==> config.mk <==
export PLATFORM = ihp-sg13g2
export DESIGN_NAME = general_register_file
export DESIGN_NICKNAME = d
export VERILOG_FILES = /design/src/rtl/general_register_file.sv
export SDC_FILE = /design/constraint.sdc
export NUM_CORES = 1
export LEC_CHECK = 0
export BUFFER_PORTS_ARGS = -buffer_cell sg13g2_buf_2
export CORE_MARGIN = 20
export CORE_UTILIZATION = 25
export CTS_CLUSTER_SIZE = 8
export DETAILED_ROUTE_END_ITERATION = 10
export PLACE_DENSITY = 0.36
export SLEW_MARGIN = 20
export SYNTH_ARGS = -nofsm -noshare
export SYNTH_HDL_FRONTEND = slang
export SYNTH_SLANG_ARGS = --single-unit
==> constraint.sdc <==
create_clock -name clk -period 2.2 [get_ports clk]
set_input_delay 0 -clock clk [delete_from_list [all_inputs] [get_ports clk]]
set_output_delay 0 -clock clk [all_outputs]
set_load 0.02 [all_outputs]
==> src/rtl/general_register_file.sv <==
// -----------------------------------------------------------------------------
// general_register_file
//
// IA-32 general register file (EAX..EDI) with the reg-field decode folded in.
// Each access names a 3-bit register code plus the operand width, the presence
// of a w field and the w bit. These resolve to a register and a byte lane:
// 8-bit (AL..BH), 16-bit (AX..DI) or 32-bit (EAX..EDI).
// The file offers NUM_READ_PORTS registered read ports and one write port.
// The write port merges the selected lane into the target register.
//
// Parameters
//   NUM_READ_PORTS  number of independent read ports (1..4)
//   BYPASS          1: a read that overlaps a same-cycle legal write sees the
//                   merged post-write register; 0: it sees the pre-write value
//   ESP_RESET       reset value of ESP (all other registers reset to 0)
//
// Ports
//   clk, rst        clock, synchronous active-high reset
//   rd_req          per-port read request
//   rd_code         per-port register code, port p at [3p+2:3p]
//   rd_bit_width    per-port one-hot width (01 = 16-bit, 10 = 32-bit)
//   rd_w_in_instr   per-port: instruction carries a w field
//   rd_w            per-port w bit
//   rd_data         per-port read data (zero-extended lane), one cycle later
//   rd_valid        per-port: rd_data produced by a request last cycle
//   rd_err          per-port: that request had an illegal width
//   wr_en           write request
//   wr_code         write register code
//   wr_bit_width    one-hot write width
//   wr_w_in_instr   write instruction carries a w field
//   wr_w            write w bit
//   wr_data         write data, low 8/16/32 bits used
//   wr_err          the write issued last cycle had an illegal width
// -----------------------------------------------------------------------------
module general_register_file #(
   parameter int          NUM_READ_PORTS = 2,
   parameter bit          BYPASS         = 1'b1,
   parameter logic [31:0] ESP_RESET      = 32'h0000_0000
) (
   input  logic                          clk,
   input  logic                          rst,
   input  logic [NUM_READ_PORTS-1:0]     rd_req,
   input  logic [3*NUM_READ_PORTS-1:0]   rd_code,
   input  logic [2*NUM_READ_PORTS-1:0]   rd_bit_width,
   input  logic [NUM_READ_PORTS-1:0]     rd_w_in_instr,
   input  logic [NUM_READ_PORTS-1:0]     rd_w,
   output logic [32*NUM_READ_PORTS-1:0]  rd_data,
   output logic [NUM_READ_PORTS-1:0]     rd_valid,
   output logic [NUM_READ_PORTS-1:0]     rd_err,
   input  logic                          wr_en,
   input  logic [2:0]                    wr_code,
   input  logic [1:0]                    wr_bit_width,
   input  logic                          wr_w_in_instr,
   input  logic                          wr_w,
   input  logic [31:0]                   wr_data,
   output logic                          wr_err
);

   typedef enum logic [1:0] {
      SIZE_8  = 2'd0,
      SIZE_16 = 2'd1,
      SIZE_32 = 2'd2
   } size_e;

   localparam int ESP_INDEX = 4;

   // A cleared w bit forces a byte access; otherwise the one-hot width decides.
   function automatic size_e resolve_size(input logic [1:0] bit_width,
                                          input logic       w_in_instr,
                                          input logic       w);
      size_e size;
      if (w_in_instr && !w)
         size = SIZE_8;
      else if (bit_width == 2'b10)
         size = SIZE_32;
      else
         size = SIZE_16;
      return size;
   endfunction

   // Only the two one-hot encodings are legal, even for byte accesses.
   function automatic logic width_legal(input logic [1:0] bit_width);
      return (bit_width == 2'b01) || (bit_width == 2'b10);
   endfunction

   // Byte codes 4..7 (AH..BH) live in the second byte of registers 0..3.
   function automatic logic [2:0] resolve_index(input logic [2:0] code,
                                                input size_e      size);
      return (size == SIZE_8) ? {1'b0, code[1:0]} : code;
   endfunction

   function automatic logic high_byte(input logic [2:0] code, input size_e size);
      return (size == SIZE_8) && code[2];
   endfunction

   function automatic logic [31:0] extract_lane(input logic [31:0] value,
                                                input size_e       size,
                                                input logic        hi);
      logic [31:0] lane;
      case (size)
         SIZE_32: lane = value;
         SIZE_16: lane = {16'h0, value[15:0]};
         SIZE_8:  lane = hi ? {24'h0, value[15:8]} : {24'h0, value[7:0]};
         default: lane = 32'h0;
      endcase
      return lane;
   endfunction

   function automatic logic [31:0] merge_lane(input logic [31:0] old_value,
                                              input logic [31:0] data,
                                              input size_e       size,
                                              input logic        hi);
      logic [31:0] merged;
      case (size)
         SIZE_32: merged = data;
         SIZE_16: merged = {old_value[31:16], data[15:0]};
         SIZE_8:  merged = hi ? {old_value[31:16], data[7:0], old_value[7:0]}
                              : {old_value[31:8], data[7:0]};
         default: merged = old_value;
      endcase
      return merged;
   endfunction

   logic [31:0] regs [8];

   size_e       wr_size;
   logic        wr_legal;
   logic [2:0]  wr_index;
   logic        wr_high;
   logic [31:0] wr_merged;

   size_e       rd_size  [NUM_READ_PORTS];
   logic [2:0]  rd_index [NUM_READ_PORTS];
   logic [31:0] rd_src   [NUM_READ_PORTS];
   logic [31:0] rd_lane  [NUM_READ_PORTS];
   logic        rd_legal [NUM_READ_PORTS];

   // Write decode: the full merged register value is built here so the
   // register update and the read bypass share one definition of the result.
   always_comb begin
      wr_size   = resolve_size(wr_bit_width, wr_w_in_instr, wr_w);
      wr_legal  = wr_en && width_legal(wr_bit_width);
      wr_index  = resolve_index(wr_code, wr_size);
      wr_high   = high_byte(wr_code, wr_size);
      wr_merged = merge_lane(regs[wr_index], wr_data, wr_size, wr_high);
   end

   // Read decode per port. Bypass compares register indices rather than
   // lanes, so a read of AX sees a same-cycle write of AH.
   always_comb begin
      for (int p = 0; p < NUM_READ_PORTS; p++) begin
         rd_size[p]  = resolve_size(rd_bit_width[2*p +: 2], rd_w_in_instr[p], rd_w[p]);
         rd_index[p] = resolve_index(rd_code[3*p +: 3], rd_size[p]);
         rd_legal[p] = width_legal(rd_bit_width[2*p +: 2]);
         rd_src[p]   = (BYPASS && wr_legal && (wr_index == rd_index[p]))
                       ? wr_merged : regs[rd_index[p]];
         rd_lane[p]  = rd_legal[p]
                       ? extract_lane(rd_src[p], rd_size[p],
                                      high_byte(rd_code[3*p +: 3], rd_size[p]))
                       : 32'h0;
      end
   end

   // Register storage: reset wins over any concurrent write, and an illegal
   // write leaves every register untouched.
   always_ff @(posedge clk) begin
      if (rst) begin
         for (int i = 0; i < 8; i++)
            regs[i] <= (i == ESP_INDEX) ? ESP_RESET : 32'h0;
      end else if (wr_legal) begin
         regs[wr_index] <= wr_merged;
      end
   end

   // Write error flag reports on the cycle after the offending write.
   always_ff @(posedge clk) begin
      if (rst)
         wr_err <= 1'b0;
      else
         wr_err <= wr_en && !width_legal(wr_bit_width);
   end

   // Read result registers: data holds its last value when a port is idle,
   // while valid and error drop back to zero.
   always_ff @(posedge clk) begin
      if (rst) begin
         rd_data  <= '0;
         rd_valid <= '0;
         rd_err   <= '0;
      end else begin
         for (int p = 0; p < NUM_READ_PORTS; p++) begin
            if (rd_req[p]) begin
               rd_data[32*p +: 32] <= rd_lane[p];
               rd_valid[p]         <= 1'b1;
               rd_err[p]           <= !rd_legal[p];
            end else begin
               rd_valid[p]         <= 1'b0;
               rd_err[p]           <= 1'b0;
            end
         end
      end
   end

endmodule

==> results.yml, run 1 <==
global_routing:
  first_global_vias: 17893
  track_usage_pct: 8.05
  grt_pass1_wl_um: 161000
  overflow: 0
  antenna_found_initial: 1
  grt_max_degree: 9
synthesis:
  synth_area_per_cell_sq_um: 19.6
  netlist_area_sq_um: 37300
  synth_ff_type: "dfrbpq_1"
  ys_warn_count: 1
  synth.distinct_cells: 42
  seq_area_frac_synth_pct: 42.7
  netlist_instances: 1906
  synth_seq_cells: 325
placement:
  gp_congestion: 0.488
  place_hpwl_um: 90500
  numPortBuffers: 126
setup_path:
  path_max_fanout: 8
  path_buf_inv: 4
  r2r_cells: 5
  start_kind: "input pin"
  critPathTopFamily: "buffers and inverters"
  r2r_slack_ns: 0.73
  slowest_delay_ns: 0.39
  slowest_stage: "or3_1"
  path_depth: 9
  critPathRequiredTime_ns: 2.37
  worst_ep_arrival_time_ns: 1.87
  criticalPathCategory: "input pin to flip-flop"
  endpoint_kind: "flip-flop"
  cp_cell_sequence: "buf_2 > nand2b_1 > buf_1 > a221oi_1 > or3_1 > buf_2 > buf_1 > a21oi_1 > o21ai_1"
timing:
  rsz0062_at_grt: "no"
  finalSetupViolations: 0
  drv_fanout: 0
  fin_crit_sh_pct: 77.4
  finalMaxSlewViolations: 0
  finalSetupTns_ns: 0
  slew_headroom_pct: 70.2
  skew_ns: 0.0107
  post-route-min-period_ns: 1.70
  hold_viol: 0
  worstMarginPinSlew_ns: 0.748
  fmax_ghz: 0.588
layout:
  drive_above_1_share_pct: 11.5
  antenna_cells: 0
  layout.nets: 2553
  layout_commonest_cell: "o21ai_1"
  area_delta_synth_final_pct: 15.6
  final_cell_mix: "o21ai_1 (348), dfrbpq_1 (325), tiehi (325)"
power_and_ir_drop:
  p_total_uw: 15300
  power.density_nw_per_um2: 355
  p_leak_uw: 6.71
  ir_drop_v: 0.00958
job:
  max_cap_violations: 0
die:
  ios: 127
  core_sq_um: 147000
  die_x_um: 426
  fp-row-count: 101
  design.die.area_sq_um: 182000
  tapCellCount: 0
  initial_core_util_pct: 25.3
  die_h_um: 426
clock_tree:
  cts_made_buffers: 50
  cts.sinks: 325
  cts_max_level: 3
  cts_tree: "built"
  clockRootBuffer: "buf_16"
  clock_path_buffers: 3
  clk_latency_ns: 0.30
  clkSlewWorstSetupHoldPaths_ns: 0.02
status:
  status: "finished clean"
detailed_routing:
  wl_metal3_um: 57600
  drt_wl_total_um: 115000
  wl_per_cell_um: 46.1
  route.metal4.wl_um: 1520
  vias_per_cell: 6.73
  drt-metal2-wl_um: 56100
  drt-initial-drc-count: 690
  drc_errors: 0
  dr.pass1.iters: 5
  ant_nets: 0
  num_vias: 16842
worst_hold_path:
  min_path_type: "input pin to flip-flop"
  hold_depth: 5
## worst paths after layout
| check | from | to |
|---|---|---|
| max reg2reg | regs[2][9] | rd_data[1] |
| max | wr_w_in_instr | rd_data[46] |
| min | wr_data[21] | rd_data[21] |
| min reg2reg | rd_data[46] | rd_data[46] |
## cells in the mapped netlist, types with 6 or more instances
cell	n	area, sq um
buf_8	18	425
a21o_1	20	254
and2_1	29	263
nor2_2	6	65.3
nand4_1	21	229
nand2b_1	29	263
nor2b_1	20	181
o21ai_1	348	3160
mux2_1	76	1380
nor2_1	35	254
nand2_1	103	748
a221oi_1	19	276
buf_4	96	1390
mux4_1	149	5680
buf_1	58	421
inv_1	20	109
buf_2	61	553
nand3b_1	264	3350
a21oi_1	75	680
a22oi_1	32	347
buf_16	7	318
dfrbpq_1	325	15900
nand3_1	47	426
and3_1	8	102
## kinds of logic after synthesis
kind of cell,count (synthesis),synth area share [%]
multiplexers,225,18.9
buffers and inverters,265,8.75
AND/OR/NAND/NOR,586,16.6
flip-flops,325,42.7
other,1,0.0194
AO/OA/AOI/OAI,497,12.8
XOR/XNOR,7,0.272
## sequential cells by signal, summed over array words and instances, names as in the netlist
register	cells
rd_data	64
wr_err	1
rd_err	2
rd_valid	2
regs	256
## report_power, final
group	internal, uW	switching, uW
Combinational	625	711
Sequential	8080	38.9
Clock	3800	2070
Total	12500	2820
## worst reg2reg max path: stages, from the launching register on
cell and delay (ns):
dfrbpq_1 0.22, mux4_1 0.22, a221oi_1 0.43, nor2_1 0.16, o21ai_1 0.18, nand3_1 0.12
## layer usage
layer	vias to the layer above	GRT usage, %	share of wire, %
Metal4	7	0.00911	1.3
Metal2	8231	17.7	49
Metal1	8343	-	-
Metal5	-	0	0.057
Metal3	261	14.7	50
## final cells by class
class,instances,area [sq um]
Fill cell,9809,104000
Multi-Input combinational cell,1315,18100
Sequential cell,325,15900
Timing Repair Buffer,454,3990
Clock buffer,58,2610
Tie cell,325,2360
Inverter,24,142
## timing repair
item | 4_1_cts | 5_1_grt
hold endpoints to repair | 18 | 0
resized for setup | 0 | 0
setup buffers | 0 | 0
hold buffers | 11 | 0
## through the flow
stage	hold slack, ns	utilization (%)	setup WS (ns)	cells	area (sq um)
after CTS	0.00165	29.3	0.565	2501	43100
final	0.0676	29.3	0.498	2501	43100
after global placement	0.225	27.4	0.213	2432	40400
after floorplan	0.0876	-	1.05	2230	39700
after global routing	0.0183	29.3	0.452	2501	43100
after detailed placement	0.222	27.4	0.184	2432	40400
Power figures use the tool's default switching activity.
==> run 2: changes to the inputs <==
--- a/config.mk
+++ b/config.mk
@@ -5,12 +5,13 @@
 export SDC_FILE = /design/constraint.sdc
 export NUM_CORES = 1
 export LEC_CHECK = 0
+export ABC_AREA = 1
 export BUFFER_PORTS_ARGS = -buffer_cell sg13g2_buf_2
 export CORE_MARGIN = 20
 export CORE_UTILIZATION = 25
 export CTS_CLUSTER_SIZE = 8
 export DETAILED_ROUTE_END_ITERATION = 10
-export PLACE_DENSITY = 0.36
+export PLACE_DENSITY = 0.38
 export SLEW_MARGIN = 20
 export SYNTH_ARGS = -nofsm -noshare
 export SYNTH_HDL_FRONTEND = slang
==> constraint.sdc (replaced) <==
create_clock -name clk -period 1.4 [get_ports clk]
set_input_delay 0 -clock clk [delete_from_list [all_inputs] [get_ports clk]]
set_output_delay 0 -clock clk [all_outputs]
set_load 0.02 [all_outputs]
==> run 2 against run 1 <==
Wire length up 24%. Hold slack improved by 0.042 ns. Sequential power increased by 58%. Core utilization grew 2.8 points. Die area grew 4.9%. Total power rose by 64%. Register-to-register slack lost 0.56 ns. Synthesized area increased by 5.5%. Worst setup slack got worse by 0.42 ns. Critical path type unchanged.
==> results.yml, run 2 <==
layout:
  reg.largest.list: "regs x256, rd_data x64"
  regMostFlops: "regs"
  layout.nets: 3955
  drive_above_1_share_pct: 15.3
  multi_input_area_sq_um: 18600
  area_delta_synth_final_pct: 26.9
  layout_commonest_cell: "nand2_1"
  largest_register_ff_count: 256
  stdcell_area_sq_um: 49900
  instances_no_fill: 3903
  fillers: 10731
  seq_area_sq_um: 15900
  final_cell_mix: "nand2_1 (839), o21ai_1 (423), nand3_1 (349)"
  antenna_cells: 0
timing:
  fin_crit_sh_pct: 94.4
  slew_headroom_pct: 77.9
  hold_viol: 0
  drv_fanout: 0
  post-route-min-period_ns: 1.32
  rsz0062_at_grt: "no"
  finalMaxSlewViolations: 0
  finalSetupViolations: 0
  worstMarginPinSlew_ns: 0.554
  skew_ns: 0.00912
  fmax_ghz: 0.757
detailed_routing:
  wl_per_cell_um: 36.7
  top_layer: "Metal5"
  ant_nets: 0
  dr.pass1.iters: 4
  drt-metal2-wl_um: 66200
  drt_wl_total_um: 143000
  num_vias: 22604
  vias_per_cell: 5.79
  wl_metal3_um: 74100
  route.metal4.wl_um: 2740
  drt-initial-drc-count: 992
  drc_errors: 0
synthesis:
  synth_ff_type: "dfrbpq_1"
  synth_most_common_cell: "nand2_1"
  synth_top_area_cell: "dfrbpq_1"
  synth_area_per_cell_sq_um: 13.0
  synth_commonest_cells: "nand2_1 (840), o21ai_1 (423), nand3_1 (349)"
  synth.top_cell.area_share_pct: 40.5
  synth_area_leaders: "dfrbpq_1 (40%), nand2_1 (15%), o21ai_1 (9.8%)"
  synth.distinct_cells: 28
  ys_warn_count: 1
  netlist_instances: 3033
  netlist_area_sq_um: 39400
  synth_seq_cells: 325
  seq_area_frac_synth_pct: 40.5
global_routing:
  track_usage_pct: 9.61
  grt_pass1_wl_um: 200000
  overflow: 0
  first_global_vias: 23628
  grt_max_degree: 9
  antenna_found_initial: 1
clock_tree:
  cts.sinks: 325
  cts_tree: "built"
  clkSlewWorstSetupHoldPaths_ns: 0.03
  clk_latency_ns: 0.30
  cts_setup_buffers: 0
  clockRootBuffer: "buf_16"
  cts_made_buffers: 50
  clock_path_buffers: 3
  cts_max_level: 3
die:
  die_x_um: 437
  tapCellCount: 0
  die_h_um: 437
  fp-row-count: 104
  ios: 127
  core_sq_um: 156000
  design.die.area_sq_um: 191000
  initial_core_util_pct: 25.3
power_and_ir_drop:
  ir_drop_v: 0.0186
  power.density_nw_per_um2: 502
  p_total_uw: 25100
  p_leak_uw: 6.83
status:
  status: "finished clean"
setup_path:
  path_max_fanout: 6
  r2r_slack_ns: 0.17
  endpoint_kind: "flip-flop"
  critPathRequiredTime_ns: 1.56
  criticalPathCategory: "input pin to flip-flop"
  start_kind: "input pin"
  worst_ep_arrival_time_ns: 1.48
worst_hold_path:
  min_path_type: "input pin to flip-flop"
placement:
  gp_congestion: 0.474
  dpl_cell_area_sq_um: 47200
  numPortBuffers: 126
  place_hpwl_um: 115000
  dp_cells: 3837
job:
  max_cap_violations: 0
## run 2: cell types whose count changed in the layout (fill, tap and decap cells not counted), sizes merged, moves of 140 or more
cell / delta
a21oi: +140
mux4: -149
nand3b: -258
nand3: +302
nand2: +768
inv: +191
buf: +313
## run 2: cells by family after synthesis
group | after synthesis | share of synthesized area, %
compound gates | 646 | 14.9
xor+xnor | 9 | 0.332
buf+inv | 491 | 12.3
flops | 325 | 40.5
other cells | 1 | 0.0184
simple gates | 1561 | 32.0
## run 2: critical path: stages
cell	delay, ns
buf_2	0.07
inv_4	0.03
buf_1	0.09
a21oi_1	0.11
buf_8	0.11
nor3_1	0.25
buf_2	0.16
nand2_2	0.07
buf_1	0.25
buf_1	0.23
o21ai_1	0.12
## run 2: path summary, 6_finish.rpt
check,cells past startpoint,start,endpoint
max,11,wr_w,regs[0][24]
min,6,wr_data[31],rd_data[31]
max reg2reg,12,regs[3][7],rd_data[39]
min reg2reg,2,regs[1][1],regs[1][1]
## run 2: area by class of cell
cell class / count / area share, %
multi-input combinational: 2216 / 37.3
tie: 325 / 4.72
inverter: 215 / 2.46
timing repair buffer: 764 / 18.5
clock buffer: 58 / 5.23
sequential: 325 / 31.9
## run 2: report_power, final
| group | internal (uW) | switching (uW) | total [uW] |
|---|---|---|---|
| combinational | 1170 | 1870 | 3040 |
| sequential | 12800 | 62.1 | 12800 |
| clock | 5970 | 3250 | 9220 |
| total | 19900 | 5190 | 25100 |
## run 2: timing repair
item,CTS,global route
resized for setup,0,1
hold buffers,8,0
setup endpoints to repair,0,1
endpoints found under the hold margin,8,0
## run 2: routing by layer
layer,GRT usage (%),vias to the layer above
Metal1,-,11581
Metal4,0.0373,10
Metal2,20.5,10633
Metal3,18.1,380
Metal5,0.0107,-
## run 2: stage by stage
step	hold WS [ns]	utilization, %	setup slack [ns]	setup TNS (ns)
3_3_place_gp	0.166	30.3	-0.248	-26.13
5_1_grt	0.0595	32.0	0.0148	0
6_report	0.110	32.0	0.0790	0
2_1_floorplan	0.0876	-	0.371	0
4_1_cts	0.0318	32.0	0.114	0
3_5_place_dp	0.165	30.3	-0.219	-27.91
==> run 3: changes to the inputs <==
--- a/config.mk
+++ b/config.mk
@@ -8,10 +8,11 @@
 export ABC_AREA = 1
 export BUFFER_PORTS_ARGS = -buffer_cell sg13g2_buf_2
 export CORE_MARGIN = 20
-export CORE_UTILIZATION = 25
+export CORE_UTILIZATION = 45
 export CTS_CLUSTER_SIZE = 8
 export DETAILED_ROUTE_END_ITERATION = 10
-export PLACE_DENSITY = 0.38
+export MAX_ROUTING_LAYER = Metal4
+export PLACE_DENSITY = 0.65
 export SLEW_MARGIN = 20
 export SYNTH_ARGS = -nofsm -noshare
 export SYNTH_HDL_FRONTEND = slang
==> run 3 against run 2 <==
Design area shrank 4.7%. Via count increased by 4.9%. Clock-buffer cell count unchanged. Sequential cell count unchanged. Critical endpoint is now rd_data[14]. Total power fell by 2.3%. Final cell count decreased by 2.7%. Sequential share of layout area increased by 1.6 points. Maximum frequency fell by 2.0%. Highest routed layer is now Metal4.
==> results.yml, run 3 (synthesized netlist as in run 2, its figures left out) <==
status:
  status: "finished clean"
placement:
  place_hpwl_um: 95200
  numPortBuffers: 126
  dp_cells: 3733
  gp_congestion: 0.724
  post-place-ws_ns: -0.223
detailed_routing:
  vias_per_cell: 6.24
  dr.pass1.iters: 5
  drt-initial-drc-count: 1888
  num_vias: 23720
  ant_nets: 0
  drt-metal2-wl_um: 52000
  drc_errors: 0
  route.metal4.wl_um: 10100
  wl_metal3_um: 57200
  drt_wl_total_um: 119000
  wl_per_cell_um: 31.4
setup_path:
  slowest_stage: "a21oi_1"
  critPathRequiredTime_ns: 1.55
  criticalPathCategory: "input pin to flip-flop"
  start_kind: "input pin"
  slowest_delay_ns: 0.18
  path_max_fanout: 8
  endpoint_kind: "flip-flop"
  worst_ep_arrival_time_ns: 1.50
  cp_cell_sequence: "buf_2 > inv_1 > a21oi_1 > buf_1 > buf_8 > buf_2 > buf_1 > nand2_1 > nand3_1 > nand3_1 > nand3_1 > nand2_1 > nand2_1 > a21oi_1"
power_and_ir_drop:
  power_frac_comb_pct: 10.8
  p_leak_uw: 2.64
  power.density_nw_per_um2: 515
  p_int_uw: 19600
  p_sw_uw: 4860
  power_frac_clock_pct: 36.9
  ir_drop_v: 0.0186
  swShare_pct: 19.8
  p_seq_share_pct: 52.4
timing:
  worstMarginPinSlew_ns: 0.472
  post-route-min-period_ns: 1.35
  drv_fanout: 0
  finalMaxSlewViolations: 0
  fmax_ghz: 0.742
  rsz0062_at_grt: "no"
  fin_crit_sh_pct: 96.3
  finalSetupViolations: 0
  skew_ns: 0.0132
  hold_viol: 0
  fin_ws_ns: 0.0520
  slew_headroom_pct: 81.2
die:
  tapCellCount: 0
  die_h_um: 336
  ios: 127
  initial_core_util_pct: 45.8
  die_x_um: 336
  fp-row-count: 77
  core_sq_um: 85900
  design.die.area_sq_um: 113000
clock_tree:
  clock_path_buffers: 3
  clockRootBuffer: "buf_16"
  cts_max_level: 3
  cts_tree: "built"
  clk_latency_ns: 0.29
  cts.sinks: 325
  cts_made_buffers: 50
  clkSlewWorstSetupHoldPaths_ns: 0.02
layout:
  largest_register_ff_count: 256
  area_delta_synth_final_pct: 20.9
  layout.nets: 3851
  final_cell_mix: "nand2_1 (839), o21ai_1 (423), nand3_1 (349)"
  fillers: 4983
  layout_commonest_cell: "nand2_1"
  instances_no_fill: 3799
  reg.largest.list: "regs x256, rd_data x64"
  antenna_cells: 0
  drive_above_1_share_pct: 12.7
  regMostFlops: "regs"
global_routing:
  grt_max_degree: 9
  grt_pass1_wl_um: 175000
  antenna_found_initial: 0
  first_global_vias: 23128
  overflow: 0
  track_usage_pct: 18.7
job:
  max_cap_violations: 0
worst_hold_path:
  min_path_type: "input pin to flip-flop"
run 3: cell type report:
| class | count | area (sq um) | share of cell area (%) |
|---|---|---|---|
| Clock buffer | 58 | 2610 | 5.48 |
| Inverter | 215 | 1230 | 2.58 |
| Multi-Input combinational cell | 2216 | 18600 | 39.1 |
| Sequential cell | 325 | 15900 | 33.5 |
| Tie cell | 325 | 2360 | 4.96 |
| Timing Repair Buffer | 660 | 6880 | 14.4 |
run 3: final timing paths:
kind              slack [ns]   startpoint     endpoint  cells after the start
setup / recovery        0.05   rd_code[2]  rd_data[14]                     14
hold / removal          0.06  wr_data[19]  rd_data[51]                      5
setup reg to reg        0.11   regs[3][1]   rd_data[1]                     11
hold reg to reg         0.29   regs[4][7]   regs[4][7]                      2
run 3: critical path: cells and delay by family:
family / cells / cell delay (ns)
AO/OA/AOI/OAI: 2 / 0.25
buffers and inverters: 6 / 0.71
AND/OR/NAND/NOR: 6 / 0.53
run 3: through the flow:
step	area [sq um]	setup TNS (ns)	total power, uW	hold WS, ns	util (%)
final	47600	0	24500	0.0606	55.4
after floorplan	41700	0	14500	0.0876	-
after CTS	47600	0	24400	0.0115	55.4
after global placement	44800	-15.90	15400	0.195	52.2
after detailed placement	44900	-23.93	15500	0.198	52.2
after global routing	47600	0	25100	0.0345	55.4
run 3: what timing repair did:
action	4_1_cts	5_1_grt
hold buffers	6	0
endpoints found under the hold margin	4	0
resized for setup	0	1
endpoints found under the setup margin	0	4
setup buffers	0	2
run 3: power by group through the flow:
stage          Sequential [uW]  Combinational [uW]  Clock (uW)
2_1_floorplan            12900                1540           0
3_3_place_gp             12900                2490           0
3_5_place_dp             12900                2520           0
4_1_cts                  12800                2550        9020
5_1_grt                  12800                2840        9370
6_report                 12800                2640        9030
run 3: routing by layer:
metal   global-route usage, %  part of all wire, %  vias to the layer above
Metal1                      -                    -                    11368
Metal3                   23.3                   48                     1396
Metal4                   1.34                  8.4                        0
Metal2                   30.3                   44                    10956
Metal5                      -                    0                        -
